## src/rtl/map_pixel_gen_pkg.sv

```systemverilog
// Shared display definitions: tile encoding, palette, XVGA timing constants.
package map_pixel_gen_pkg;

  typedef enum logic [1:0] {
    SKY  = 2'd0,
    ROCK = 2'd1,
    HOLD = 2'd2,
    GOAL = 2'd3
  } tile_t;

  localparam logic [23:0] COL_SKY  = 24'h87ceeb;
  localparam logic [23:0] COL_ROCK = 24'h6b4f2a;
  localparam logic [23:0] COL_HOLD = 24'hc0c0c0;
  localparam logic [23:0] COL_GOAL = 24'hffd700;
  localparam logic [23:0] COL_GRID = 24'hffffff;

  localparam int unsigned XVGA_H_ACTIVE = 1024;
  localparam int unsigned XVGA_V_ACTIVE = 768;
  localparam int unsigned XVGA_H_TOTAL  = 1344;
  localparam int unsigned XVGA_V_TOTAL  = 806;

  function automatic logic [23:0] palette(input tile_t t);
    case (t)
      SKY:     palette = COL_SKY;
      ROCK:    palette = COL_ROCK;
      HOLD:    palette = COL_HOLD;
      GOAL:    palette = COL_GOAL;
      default: palette = COL_SKY;
    endcase
  endfunction

endpackage

```

## src/rtl/map_pixel_gen_delay_line.sv

```systemverilog
// Fixed-depth shift register with a configurable reset pattern.
module delay_line #(
  parameter int unsigned WIDTH = 1,
  parameter int unsigned DEPTH = 1,
  parameter logic [WIDTH-1:0] RESET_VAL = '0
) (
  input  logic             clk,
  input  logic             rst,
  input  logic [WIDTH-1:0] din,
  output logic [WIDTH-1:0] dout
);

  logic [WIDTH-1:0] pipe [DEPTH];

  always_ff @(posedge clk or posedge rst) begin
    if (rst) begin
      for (int unsigned i = 0; i < DEPTH; i++) pipe[i] <= RESET_VAL;
    end else begin
      pipe[0] <= din;
      for (int unsigned i = 1; i < DEPTH; i++) pipe[i] <= pipe[i-1];
    end
  end

  assign dout = pipe[DEPTH-1];

endmodule

```

## src/rtl/map_pixel_gen.sv

```systemverilog
// Tile-map pixel generator: scroll-offset world lookup, map BRAM fetch, palette output.
module map_pixel_gen
  import map_pixel_gen_pkg::*;
#(
  parameter int unsigned TILE_LOG2  = 5,
  parameter int unsigned MAP_W_LOG2 = 6,
  parameter int unsigned MAP_H      = 256,
  parameter int unsigned ADDR_W     = 14,
  parameter int unsigned ROM_LAT    = 2
) (
  input  logic              vclock,
  input  logic              reset,
  input  logic [10:0]       hcount,
  input  logic [9:0]        vcount,
  input  logic              hsync,
  input  logic              vsync,
  input  logic              blank,
  input  logic [11:0]       screenx,
  input  logic [12:0]       screeny,
  input  logic              grid_en,
  output logic [ADDR_W-1:0] map_addr,
  input  logic [1:0]        map_data,
  output logic [23:0]       pixel,
  output logic              hsync_out,
  output logic              vsync_out,
  output logic              blank_out
);

  localparam int unsigned WX_W = 13;
  localparam int unsigned WY_W = 14;
  localparam int unsigned TY_W = ADDR_W - MAP_W_LOG2;

  logic            vsync_q;
  logic [11:0]     sx;
  logic [12:0]     sy;
  logic [WX_W-1:0] wx;
  logic [WY_W-1:0] wy;
  logic            oob;
  logic            on_grid;

  // Scroll is frozen for the frame; it only moves on a falling vsync.
  always_ff @(posedge vclock or posedge reset) begin
    if (reset) begin
      vsync_q <= 1'b1;
      sx      <= '0;
      sy      <= '0;
    end else begin
      vsync_q <= vsync;
      if (vsync_q && !vsync) begin
        sx <= screenx;
        sy <= screeny;
      end
    end
  end

  always_comb begin
    wx      = {sx[11], sx} + {2'b00, hcount};
    wy      = {sy[12], sy} + {4'b0000, vcount};
    oob     = wx[WX_W-1] | wy[WY_W-1]
            | ((wx >> TILE_LOG2) >= WX_W'(2 ** MAP_W_LOG2))
            | ((wy >> TILE_LOG2) >= WY_W'(MAP_H));
    on_grid = (wx[TILE_LOG2-1:0] == '0) | (wy[TILE_LOG2-1:0] == '0);
  end

  always_ff @(posedge vclock or posedge reset) begin
    if (reset) begin
      map_addr <= '0;
    end else if (!oob) begin
      map_addr <= {wy[TILE_LOG2 +: TY_W], wx[TILE_LOG2 +: MAP_W_LOG2]};
    end
  end

  // Flags and syncs ride alongside the address register plus the BRAM read.
  logic [4:0] dl_out;
  logic       d_oob, d_grid, d_hs, d_vs, d_blank;

  delay_line #(
    .WIDTH(5),
    .DEPTH(1 + ROM_LAT),
    .RESET_VAL(5'b00111)
  ) u_flags (
    .clk (vclock),
    .rst (reset),
    .din ({oob, on_grid, hsync, vsync, blank}),
    .dout(dl_out)
  );

  assign {d_oob, d_grid, d_hs, d_vs, d_blank} = dl_out;

  tile_t       tile;
  logic [23:0] colour;

  always_comb begin
    tile   = d_oob ? SKY : tile_t'(map_data);
    colour = palette(tile);
    if (grid_en && d_grid && !d_oob) colour = COL_GRID;
    if (d_blank) colour = '0;
  end

  always_ff @(posedge vclock or posedge reset) begin
    if (reset) begin
      pixel     <= '0;
      hsync_out <= 1'b1;
      vsync_out <= 1'b1;
      blank_out <= 1'b1;
    end else begin
      pixel     <= colour;
      hsync_out <= d_hs;
      vsync_out <= d_vs;
      blank_out <= d_blank;
    end
  end

endmodule

```

## config.mk

```make
export PLATFORM = asap7
export DESIGN_NAME = map_pixel_gen
export DESIGN_NICKNAME = d
export VERILOG_FILES = /design/src/rtl/map_pixel_gen_pkg.sv /design/src/rtl/map_pixel_gen_delay_line.sv /design/src/rtl/map_pixel_gen.sv
export SDC_FILE = /design/constraint.sdc
export NUM_CORES = 1
export LEC_CHECK = 0
export CAP_MARGIN = 20
export CELL_PAD_IN_SITES_DETAIL_PLACEMENT = 1
export CELL_PAD_IN_SITES_GLOBAL_PLACEMENT = 2
export CORE_MARGIN = 1
export CORE_UTILIZATION = 42
export CORNER = BC
export DETAILED_ROUTE_END_ITERATION = 8
export DONT_BUFFER_PORTS = 1
export PLACE_DENSITY_LB_ADDON = 0.1
export SLEW_MARGIN = 20
export SYNTH_ARGS = -nofsm -noshare
export SYNTH_HDL_FRONTEND = slang
export SYNTH_HIERARCHICAL = 1
export SYNTH_MINIMUM_KEEP_SIZE = 0
export SYNTH_SLANG_ARGS = --single-unit
```

## constraint.sdc

```tcl
# times in ps, capacitances in fF
create_clock -name vclock -period 280 [get_ports vclock]
set_input_delay 42 -clock vclock [delete_from_list [all_inputs] [get_ports vclock]]
set_output_delay 42 -clock vclock [all_outputs]
set_load 3 [all_outputs]
```

==> results.toml, run 1 <==
[global_routing]
grt.total_usage = 0.0693
grt_max_degree = 35
grt-ovfl-total = 0
first_pass_grt_wire_length_um = 1610
first_global_vias = 3419

[detailed_routing]
drt-wirelength-per-cell_um = 1.70
m3_length_um = 438
post_drt_via_cell_ratio = 6.01
vias = 3484
routed_wirelength_um = 987
detail_route.iter0.violations = 72
drtAntennaViolNets = 0
route.layer.m2.wl_um = 378
count_of_unresolved_drc_violations_after_routing = 0
wl_m4_um = 101
drt_pass1_iterations = 3

[job]
drv.max_cap_violation_count = 0

[clocking]
cts.clk_slew.worst_paths_ps = 18
cts_tree = "built"
cts_htree_levels = 3
cts_resized = 0
worst_skew_pair.late_latency_ps = 48
clockRootBuffer = "BUFx4_ASAP7_75t_R"
cts_num_sinks = 69
clk_path_buf_depth = 2
cts_made_buffers = 9

[synth]
synth_sequential_area_ratio = 0.458
netlist_instances = 395
synth_area_per_cell_um2 = 0.145
number_of_flip_flops_and_latches_in_the_synthesized_netlist = 69
synth-async-reset-ratio = 1.00
number_of_warnings_reported_in_the_yosys_synthesis_log = 33
netlist-cell-type-count = 33
yosys_most_used_dff = "DFFASRHQNx1_ASAP7_75t_R"
synth.cell_area_um2 = 57.1

[critical_path]
crit_fanout = 13
worst_setup_path_end_kind = "flip-flop"
critPathRequiredTime_ps = 314
critical-path-top-cell-by-count = "OA31x2_ASAP7_75t_R"
crit_path_max_incr_delay_ps = 54
worstPathArrival_ps = 299
start_kind = "flip-flop"
setup.worst_path.class = "reg -> reg"
cpMaxStageDelayCell = "DFFASRHQNx1_ASAP7_75t_R"
cell_chain_of_the_critical_path = "XNOR2x1 -> INVx1 -> OA31x2 -> OA31x2 -> OA31x2 -> OA31x2 -> NOR2x2 -> BUFx6f -> OAI21x1"

[power]
comb_power_share = 0.382
power_frac_clock = 0.233
pwr_density_cell_mw_per_mm2 = 18300
cellInternalPower_mw = 0.777
fin_total_pwr_mw = 1.20
worst_voltage_drop_across_the_vdd_grid_mv = 4.62
power.sequential.fraction = 0.385
switching_power_mw = 0.423
netSwitchingFraction = 0.352
static-leakage-power_nw = 33.1

[final_layout]
layout.core_utilization = 0.499
nets = 545
n_antenna_cell = 0
fraction_of_final_layout_cells_sized_beyond_drive_strength_1 = 0.423
postLayoutCellArea_um2 = 65.7
post_layout_instance_count_excluding_filler_cells = 580
flow.area_growth_from_synthesis_pct = 15.0

[sta]
tns_ps = 0
clock_skew_ps = 3.47
timing_hold_violations_final = 0
unrepaired_setup_endpoints_after_global_routing = "false"
setup_viol = 0
max_clock_freq_ghz = 3.78
final.hold.worst_slack_ps = 3.52
layout_setup_ws_ps = 15.2
timing_max_transition_violations_final = 0
timing.final.crit_period_ps = 265
slew_headroom = 0.627
worst_slew_pin_slew_ps = 119
layout_worst_path_cycle_share = 0.946

[placed_design]
placedCellCount = 523
dp.final_hpwl_um = 758
finalWeightedCongestion = 0.539
placement.cell_area_um2 = 60.8
place_worst_setup_slack_ps = 13.4
port_buffers = 0

[floorplan]
die-width_um = 13.7
die_area_um2 = 187
die_height_um = 13.7
placement_rows = 42
starting_density_of_the_core = 0.434
core_um2 = 132
pin_count = 95

[status]
outcome = "finished, final reports clean"

[min_path]
worst_hold_check_path_type = "in -> reg"
==> layout by cell type (no fill, tap or decap) <==
cell / instances
NOR2x1_ASAP7_75t_R: 5
BUFx6f_ASAP7_75t_R: 2
INVx1_ASAP7_75t_R: 56
OA211x2_ASAP7_75t_R: 7
INVx3_ASAP7_75t_R: 17
TIEHIx1_ASAP7_75t_R: 69
NOR2x2_ASAP7_75t_R: 1
AOI21x1_ASAP7_75t_R: 3
AO221x1_ASAP7_75t_R: 3
OA21x2_ASAP7_75t_R: 43
AND2x2_ASAP7_75t_R: 18
AND4x1_ASAP7_75t_R: 2
OAI21x1_ASAP7_75t_R: 5
INVx5_ASAP7_75t_R: 4
BUFx4_ASAP7_75t_R: 9
INVx4_ASAP7_75t_R: 1
BUFx3_ASAP7_75t_R: 6
AND3x1_ASAP7_75t_R: 4
OR3x1_ASAP7_75t_R: 16
AO211x2_ASAP7_75t_R: 1
OR2x2_ASAP7_75t_R: 10
BUFx12_ASAP7_75t_R: 1
XNOR2x2_ASAP7_75t_R: 20
BUFx2_ASAP7_75t_R: 38
BUFx8_ASAP7_75t_R: 1
INVx2_ASAP7_75t_R: 4
AO22x1_ASAP7_75t_R: 4
AOI22x1_ASAP7_75t_R: 2
DFFASRHQNx1_ASAP7_75t_R: 69
XNOR2x1_ASAP7_75t_R: 3
MAJx2_ASAP7_75t_R: 9
OA31x2_ASAP7_75t_R: 4
OA22x2_ASAP7_75t_R: 1
AO221x2_ASAP7_75t_R: 1
AO32x1_ASAP7_75t_R: 5
AO21x1_ASAP7_75t_R: 11
XOR2x2_ASAP7_75t_R: 12
NAND2x1_ASAP7_75t_R: 29
==> metal layers <==
metal	vias up	GRT usage	part of all wire
M7	-	0	0
M6	0	0	0
M5	0	0.0377	0.070
M4	72	0.0309	0.10
M3	184	0.127	0.44
M2	1869	0.149	0.38
M1	1359	-	-
==> power by group through the flow <==
stage	sequential, mW	clock, mW	combinational [mW]
6_report	0.462	0.279	0.459
5_1_grt	0.466	0.298	0.483
4_1_cts	0.463	0.286	0.455
3_5_place_dp	0.472	0	0.442
3_3_place_gp	0.472	0	0.439
2_1_floorplan	0.469	0	0.423
==> path summary, 6_finish.rpt <==
check	endpoint	slack [ps]	startpoint	cells past startpoint
max reg2reg	map_addr[8]$_DFFE_PP0N_	15	sy[2]$_DFFE_PP0P_	9
max	map_addr[8]$_DFFE_PP0N_	15	sy[2]$_DFFE_PP0P_	9
min	u_flags/pipe[10]$_DFF_PP1_	4	blank	2
max in group asynchronous	sy[12]$_DFFE_PP0P_	195	reset	3
min in group asynchronous	u_flags/pipe[10]$_DFF_PP1_	13	reset	3
min reg2reg	u_flags/dout[0]$_DFF_PP1_	33	u_flags/pipe[5]$_DFF_PP1_	1
==> registers in the layout (all words and copies together), names as in the netlist <==
name          flops
sy               13
u_flags/dout      5
vsync_out         1
pixel            11
u_flags/pipe     10
map_addr         14
blank_out         1
sx               12
hsync_out         1
vsync_q           1
==> synthesized netlist by cell type, drive strengths merged, types with 2 or more instances <==
cell	count	area share
AND2	18	0.028
AND3	4	0.0061
AND4	2	0.0036
AO21	11	0.017
AO22	4	0.0092
AO221	4	0.010
AO32	5	0.010
AOI21	3	0.0061
AOI22	2	0.0051
BUF	28	0.039
DFFASRHQN	69	0.46
INV	77	0.068
MAJ	9	0.021
NAND2	29	0.044
NOR2	6	0.010
OA21	43	0.077
OA211	7	0.014
OA31	4	0.015
OAI21	5	0.010
OR2	10	0.015
OR3	16	0.025
TIEHI	2	0.0015
XNOR2	23	0.065
XOR2	12	0.034
==> logic make-up after synthesis <==
kind of cell / share of synthesized area
AOI/OAI and AO/OA: 0.181
adders and majority gates: 0.0207
and+or+nand+nor: 0.132
buffers and inverters: 0.108
other: 0.00153
xor gates and xnor gates: 0.0991
DFF: 0.458
==> critical path, delay by kind of cell (launching register included) <==
family          cells  cell delay, ps
compound gates      5             119
buf+inv             2              31
xor+xnor            1              22
simple gates        1              23
flops               1              53
==> layout make-up <==
class	count	area (um^2)
clock buffer	11	1.33
clock inverter	5	0.496
fill	885	66.0
inverter	77	3.92
multi-input combinational	219	24.7
sequential	69	26.2
tap	84	2.45
tie	69	3.02
timing repair buffer	46	3.59
==> repair_timing <==
item,CTS,global route
setup endpoints to repair,0,1
setup buffers,0,3
hold buffers,36,2
hold endpoints to repair,49,2
Power figures use the tool's default switching activity.
==> inputs of run 2 (changes only) <==
Settings changed: MAX_ROUTING_LAYER set to M5.
==> results.toml, run 2 (synthesized netlist as in run 1, its figures left out) <==
[detailed_routing]
drtAntennaViolNets = 0
count_of_unresolved_drc_violations_after_routing = 0
detail_route.iter0.violations = 80
m3_length_um = 452
routed_wirelength_um = 999
wl_m4_um = 81
drt-wirelength-per-cell_um = 1.74
vias = 3463
route.layer.m2.wl_um = 388
post_drt_via_cell_ratio = 6.03
drt_pass1_iterations = 3

[min_path]
worst_hold_check_path_type = "in -> async"

[sta]
slew_headroom = 0.607
final.hold.worst_slack_ps = -0.329
layout_worst_path_cycle_share = 0.945
timing.final.crit_period_ps = 265
timing_hold_violations_final = 2
clock_skew_ps = 3.56
unrepaired_setup_endpoints_after_global_routing = "false"
timing_max_transition_violations_final = 0
max_clock_freq_ghz = 3.78
setup_viol = 0
worst_slew_pin_slew_ps = 126
tns_ps = 0

[power]
worst_voltage_drop_across_the_vdd_grid_mv = 4.44
static-leakage-power_nw = 32.5
comb_power_share = 0.386
netSwitchingFraction = 0.346
switching_power_mw = 0.404
power.sequential.fraction = 0.396
pwr_density_cell_mw_per_mm2 = 18000
power_frac_clock = 0.218
cellInternalPower_mw = 0.764

[clocking]
cts_num_sinks = 69
worst_skew_pair.late_latency_ps = 47
clk_path_buf_depth = 2
cts.clk_slew.worst_paths_ps = 18
cts_tree = "built"
post-cts-setup-buffer-count = 0
cts_resized = 0
clockRootBuffer = "BUFx4_ASAP7_75t_R"
cts_htree_levels = 3
cts_made_buffers = 9

[critical_path]
reg2reg_slack_ps = 15
worstPathArrival_ps = 296
worst_setup_path_end_kind = "flip-flop"
setup.worst_path.class = "reg -> reg"
worstReg2RegStart = "sx[1]$_DFFE_PP0P_"
worst_r2r_endpoint = "map_addr[13]$_DFFE_PP0N_"
reg2reg_depth = 9
start_kind = "flip-flop"
critPathRequiredTime_ps = 312
crit_fanout = 13

[floorplan]
placement_rows = 42
core_um2 = 132
die-width_um = 13.7
die_height_um = 13.7
starting_density_of_the_core = 0.434
pin_count = 95
die_area_um2 = 187

[global_routing]
first_pass_grt_wire_length_um = 1600
grt.total_usage = 0.0902
grt_max_degree = 35
grt-ovfl-total = 0
first_global_vias = 3421

[placed_design]
placedCellCount = 524
port_buffers = 0
dp.final_hpwl_um = 776
finalWeightedCongestion = 0.573

[final_layout]
largest_register_ff_count = 14
layout.cells.most_common_list = "69 x DFFASRHQNx1_ASAP7_75t_R, 69 x TIEHIx1_ASAP7_75t_R, 56 x INVx1_ASAP7_75t_R"
flow.area_growth_from_synthesis_pct = 13.8
n_antenna_cell = 0
top_register = "map_addr"
largest_registers = "map_addr: 14 flops, sy: 13 flops, sx: 12 flops"
nets = 539
fill_cells = 889
fraction_of_final_layout_cells_sized_beyond_drive_strength_1 = 0.416
post_layout_instance_count_excluding_filler_cells = 574

[status]
outcome = "finished with violations"
violations = "hold timing"

[job]
drv.max_cap_violation_count = 0
run 2: cell types whose count changed in the layout (fill, tap and decap cells not counted):
cell | previous run | this run
BUFx8_ASAP7_75t_R | 1 | 2
BUFx12_ASAP7_75t_R | 1 | 0
BUFx6f_ASAP7_75t_R | 2 | 1
INVx5_ASAP7_75t_R | 4 | 0
INVx3_ASAP7_75t_R | 17 | 19
BUFx2_ASAP7_75t_R | 38 | 36
BUFx3_ASAP7_75t_R | 6 | 5
run 2: worst max path at each step:
| stage | startpoint | endpoint | slack [ps] | depth (start not counted) |
|---|---|---|---|---|
| final | sx[1]$_DFFE_PP0P_ | map_addr[13]$_DFFE_PP0N_ | 15 | 9 |
| after global routing | sy[2]$_DFFE_PP0P_ | map_addr[12]$_DFFE_PP0N_ | 7 | 9 |
| after CTS | sx[1]$_DFFE_PP0P_ | map_addr[13]$_DFFE_PP0N_ | 16 | 9 |
| after detailed placement | sx[1]$_DFFE_PP0P_ | map_addr[13]$_DFFE_PP0N_ | 20 | 9 |
| after global placement | sx[1]$_DFFE_PP0P_ | map_addr[13]$_DFFE_PP0N_ | 25 | 9 |
| after floorplan | sx[1]$_DFFE_PP0P_ | map_addr[13]$_DFFE_PP0N_ | 30 | 9 |
run 2: layout make-up:
type / count / area, um^2 / share of cell area
clock buffer: 13 / 1.41 / 0.0218
clock inverter: 3 / 0.233 / 0.00359
inverter: 77 / 3.92 / 0.0604
multi-input combinational: 219 / 24.7 / 0.380
sequential: 69 / 26.2 / 0.403
tap: 84 / 2.45 / 0.0377
tie: 69 / 3.02 / 0.0465
timing repair buffer: 40 / 3.06 / 0.0471
run 2: worst max-delay path, stage by stage (launching register included):
cell                     delay, ps
DFFASRHQNx1_ASAP7_75t_R         57
INVx3_ASAP7_75t_R               12
OA211x2_ASAP7_75t_R             24
OA21x2_ASAP7_75t_R              19
AO221x1_ASAP7_75t_R             27
AO221x2_ASAP7_75t_R             31
XNOR2x1_ASAP7_75t_R             21
BUFx3_ASAP7_75t_R               24
OR3x1_ASAP7_75t_R               26
OAI21x1_ASAP7_75t_R              6
run 2: timing repair:
| action | 4_1_cts | 5_1_grt |
|---|---|---|
| hold endpoints to repair | 48 | 0 |
| hold buffers | 34 | 0 |
| endpoints found under the setup margin | 0 | 0 |
run 2: stage by stage:
step	util	cell area [um^2]	setup WS (ps)	power (mW)
floorplan	-	60.0	30.0	0.892
global placement	0.462	60.8	25.2	0.912
detailed placement	0.462	60.8	20.2	0.916
CTS	0.493	65.0	15.8	1.18
global route	0.493	65.0	7.11	1.21
finish	0.493	65.0	15.4	1.17
run 2: layer usage:
layer  global-route usage  part of all wire  up-vias
M1                      -                 -     1349
M2                  0.146              0.39     1879
M3                  0.129              0.45      163
M4                 0.0283             0.081       72
M5                 0.0402             0.076        0
M6                      -                 0        0
M7                      -                 0        -
run 2: power groups by stage:
| stage | clock, mW | sequential, mW | combinational (mW) |
|---|---|---|---|
| after floorplan | 0 | 0.469 | 0.423 |
| after global placement | 0 | 0.472 | 0.441 |
| after detailed placement | 0 | 0.472 | 0.444 |
| after CTS | 0.260 | 0.464 | 0.456 |
| after global routing | 0.274 | 0.467 | 0.474 |
| final | 0.255 | 0.463 | 0.451 |
==> inputs of run 3 (changes only) <==
Settings changed: ABC_AREA set to 1, CORE_UTILIZATION 42 to 41.
==> results.toml, run 3 <==
[final_layout]
leading_cell_type_in_the_layout_fill_and_taps_excluded = "INVx1_ASAP7_75t_R"
flow.area_growth_from_synthesis_pct = 12.6
n_antenna_cell = 0
seq_area_um2 = 26.2
layout.cells.most_common_list = "78 x INVx1_ASAP7_75t_R, 69 x DFFASRHQNx1_ASAP7_75t_R, 69 x TIEHIx1_ASAP7_75t_R"
combined_area_of_the_multi_input_logic_cells_um2 = 31.0
fill_cells = 1028
top_register = "map_addr"
largest_registers = "map_addr: 14 flops, sy: 13 flops, sx: 12 flops"
nets = 619
largest_register_ff_count = 14
fraction_of_final_layout_cells_sized_beyond_drive_strength_1 = 0.265
post_layout_instance_count_excluding_filler_cells = 662

[sta]
clock_skew_ps = 3.04
worst_slew_pin_slew_ps = 116
setup_viol = 0
timing_hold_violations_final = 0
slew_headroom = 0.637
max_clock_freq_ghz = 4.10
layout_worst_path_cycle_share = 0.872
timing.final.crit_period_ps = 244
timing_max_transition_violations_final = 0
unrepaired_setup_endpoints_after_global_routing = "false"
tns_ps = 0

[detailed_routing]
post_drt_via_cell_ratio = 5.74
drt-wirelength-per-cell_um = 1.66
routed_wirelength_um = 1100
drt_pass1_iterations = 4
count_of_unresolved_drc_violations_after_routing = 0
drtAntennaViolNets = 0
vias = 3798
detail_route.iter0.violations = 88

[placed_design]
placedCellCount = 611
dp.final_hpwl_um = 905
port_buffers = 0
finalWeightedCongestion = 0.579

[power]
pwr_density_cell_mw_per_mm2 = 17100
static-leakage-power_nw = 35.6
worst_voltage_drop_across_the_vdd_grid_mv = 3.10

[synth]
synth_sequential_area_ratio = 0.408
netlist-cell-type-count = 29
yosys_most_used_dff = "DFFASRHQNx1_ASAP7_75t_R"
synth_area_per_cell_um2 = 0.136
number_of_warnings_reported_in_the_yosys_synthesis_log = 33
yosysTopAreaCell = "DFFASRHQNx1_ASAP7_75t_R"
yosysTopAreaCellShare = 0.408
netlist_instances = 473
netlist_top_cells_area = "DFFASRHQNx1_ASAP7_75t_R 41%, XOR2x2_ASAP7_75t_R 7.8%, NOR2x1_ASAP7_75t_R 7.5%, OAI21x1_ASAP7_75t_R 6.9%, NAND2x1_ASAP7_75t_R 6.4%"
synth-async-reset-ratio = 1.00
synth_most_common_cell = "INVx1_ASAP7_75t_R"
ys_top_cells_by_count = "79 x INVx1_ASAP7_75t_R, 69 x DFFASRHQNx1_ASAP7_75t_R, 55 x NOR2x1_ASAP7_75t_R"
synth.cell_area_um2 = 64.1
number_of_flip_flops_and_latches_in_the_synthesized_netlist = 69

[critical_path]
crit_fanout = 13
setup.worst_path.class = "reg -> reg"
worstPathArrival_ps = 278
crit_path_max_incr_delay_ps = 55
cpMaxStageDelayCell = "DFFASRHQNx1_ASAP7_75t_R"
cell_chain_of_the_critical_path = "XOR2x2 -> NOR2x1 -> AOI21x1 -> OAI21x1 -> AOI21x1 -> XOR2x2 -> OAI21x1 -> NAND2x2"
critPathRequiredTime_ps = 314
start_kind = "flip-flop"
worst_setup_path_end_kind = "flip-flop"

[global_routing]
first_global_vias = 3787
grt_max_degree = 32
grt-ovfl-total = 0
grt.total_usage = 0.0883
first_pass_grt_wire_length_um = 1810

[status]
outcome = "finished, final reports clean"

[floorplan]
starting_density_of_the_core = 0.414
die_height_um = 14.5
die_area_um2 = 210
die-width_um = 14.5
placement_rows = 46
core_um2 = 155
pin_count = 95

[clocking]
cts_tree = "built"
cts.clk_slew.worst_paths_ps = 18
worst_skew_pair.late_latency_ps = 47
clk_path_buf_depth = 2
cts_resized = 0
cts_num_sinks = 69
cts_htree_levels = 3
clockRootBuffer = "BUFx4_ASAP7_75t_R"
cts_made_buffers = 9

[job]
drv.max_cap_violation_count = 0

[min_path]
worst_hold_check_path_type = "in -> async"
-- run 3: worst paths after layout --
check / from / endpoint / slack, ps / cells after the start
max: sx[5]$_DFFE_PP0P_ / map_addr[12]$_DFFE_PP0N_ / 36 / 8
min: reset / u_flags/dout[3]$_DFF_PP0_ / 3 / 2
max reg2reg: sx[5]$_DFFE_PP0P_ / map_addr[12]$_DFFE_PP0N_ / 36 / 8
min reg2reg: u_flags/pipe[8]$_DFF_PP0_ / u_flags/dout[3]$_DFF_PP0_ / 32 / 1
max in group asynchronous: reset / sx[7]$_DFFE_PP0P_ / 198 / 3
min in group vclock: blank / u_flags/pipe[10]$_DFF_PP1_ / 4 / 2
-- run 3: stage by stage --
stage          hold WS (ps)  cell area, um^2  power, mW  utilization  setup slack (ps)
6_report               2.57             72.2       1.23        0.466              36.0
5_1_grt               0.668             72.2       1.29        0.466              28.0
3_5_place_dp           32.1             68.1      0.988        0.439              41.0
4_1_cts               0.901             72.2       1.25        0.466              37.3
2_1_floorplan          32.0             67.1      0.960            -              46.8
3_3_place_gp           32.1             68.1      0.982        0.439              47.3
-- run 3: final cells by class --
| cell class | instances | share of cell area |
|---|---|---|
| Clock buffer | 11 | 0.0161 |
| Clock inverter | 5 | 0.00585 |
| Inverter | 95 | 0.0642 |
| Multi-Input combinational cell | 280 | 0.429 |
| Sequential cell | 69 | 0.362 |
| Tap cell | 92 | 0.0371 |
| Tie cell | 69 | 0.0418 |
| Timing Repair Buffer | 41 | 0.0434 |
-- run 3: logic make-up after synthesis --
kind of cell | after synthesis | synth area share
simple gates | 136 | 0.209
xor+xnor | 41 | 0.103
fa+ha+maj | 4 | 0.00819
other cells | 2 | 0.00136
flops | 69 | 0.408
buf+inv | 122 | 0.107
compound gates | 99 | 0.163
-- run 3: timing repair --
action                                  in CTS  in global routing
endpoints found under the setup margin       0                  0
hold endpoints to repair                    55                  1
setup buffers                                0                  0
hold buffers                                34                  1
-- run 3: power by group --
| group | switching [mW] | internal [mW] | total [mW] | leakage, nW |
|---|---|---|---|---|
| logic | 0.330 | 0.215 | 0.545 | 26.5 |
| clock network | 0.142 | 0.108 | 0.250 | 1.19 |
| registers | 0.0439 | 0.394 | 0.438 | 7.92 |
| total | 0.516 | 0.717 | 1.23 | 35.6 |
-- run 3: layer usage --
layer / GRT usage / routed length, um / vias to the layer above
M7: - / 0 / -
M6: - / 0 / 0
M5: 0.0360 / 74 / 0
M4: 0.0291 / 84 / 75
M3: 0.125 / 488 / 134
M2: 0.145 / 448 / 2064
M1: - / - / 1525
-- run 3: critical path, delay by kind of cell, from the launching register on --
family | cells | cell delay, ps
xor gates and xnor gates | 2 | 80
AOI/OAI and AO/OA | 4 | 64
DFF | 1 | 55
and+or+nand+nor | 2 | 25
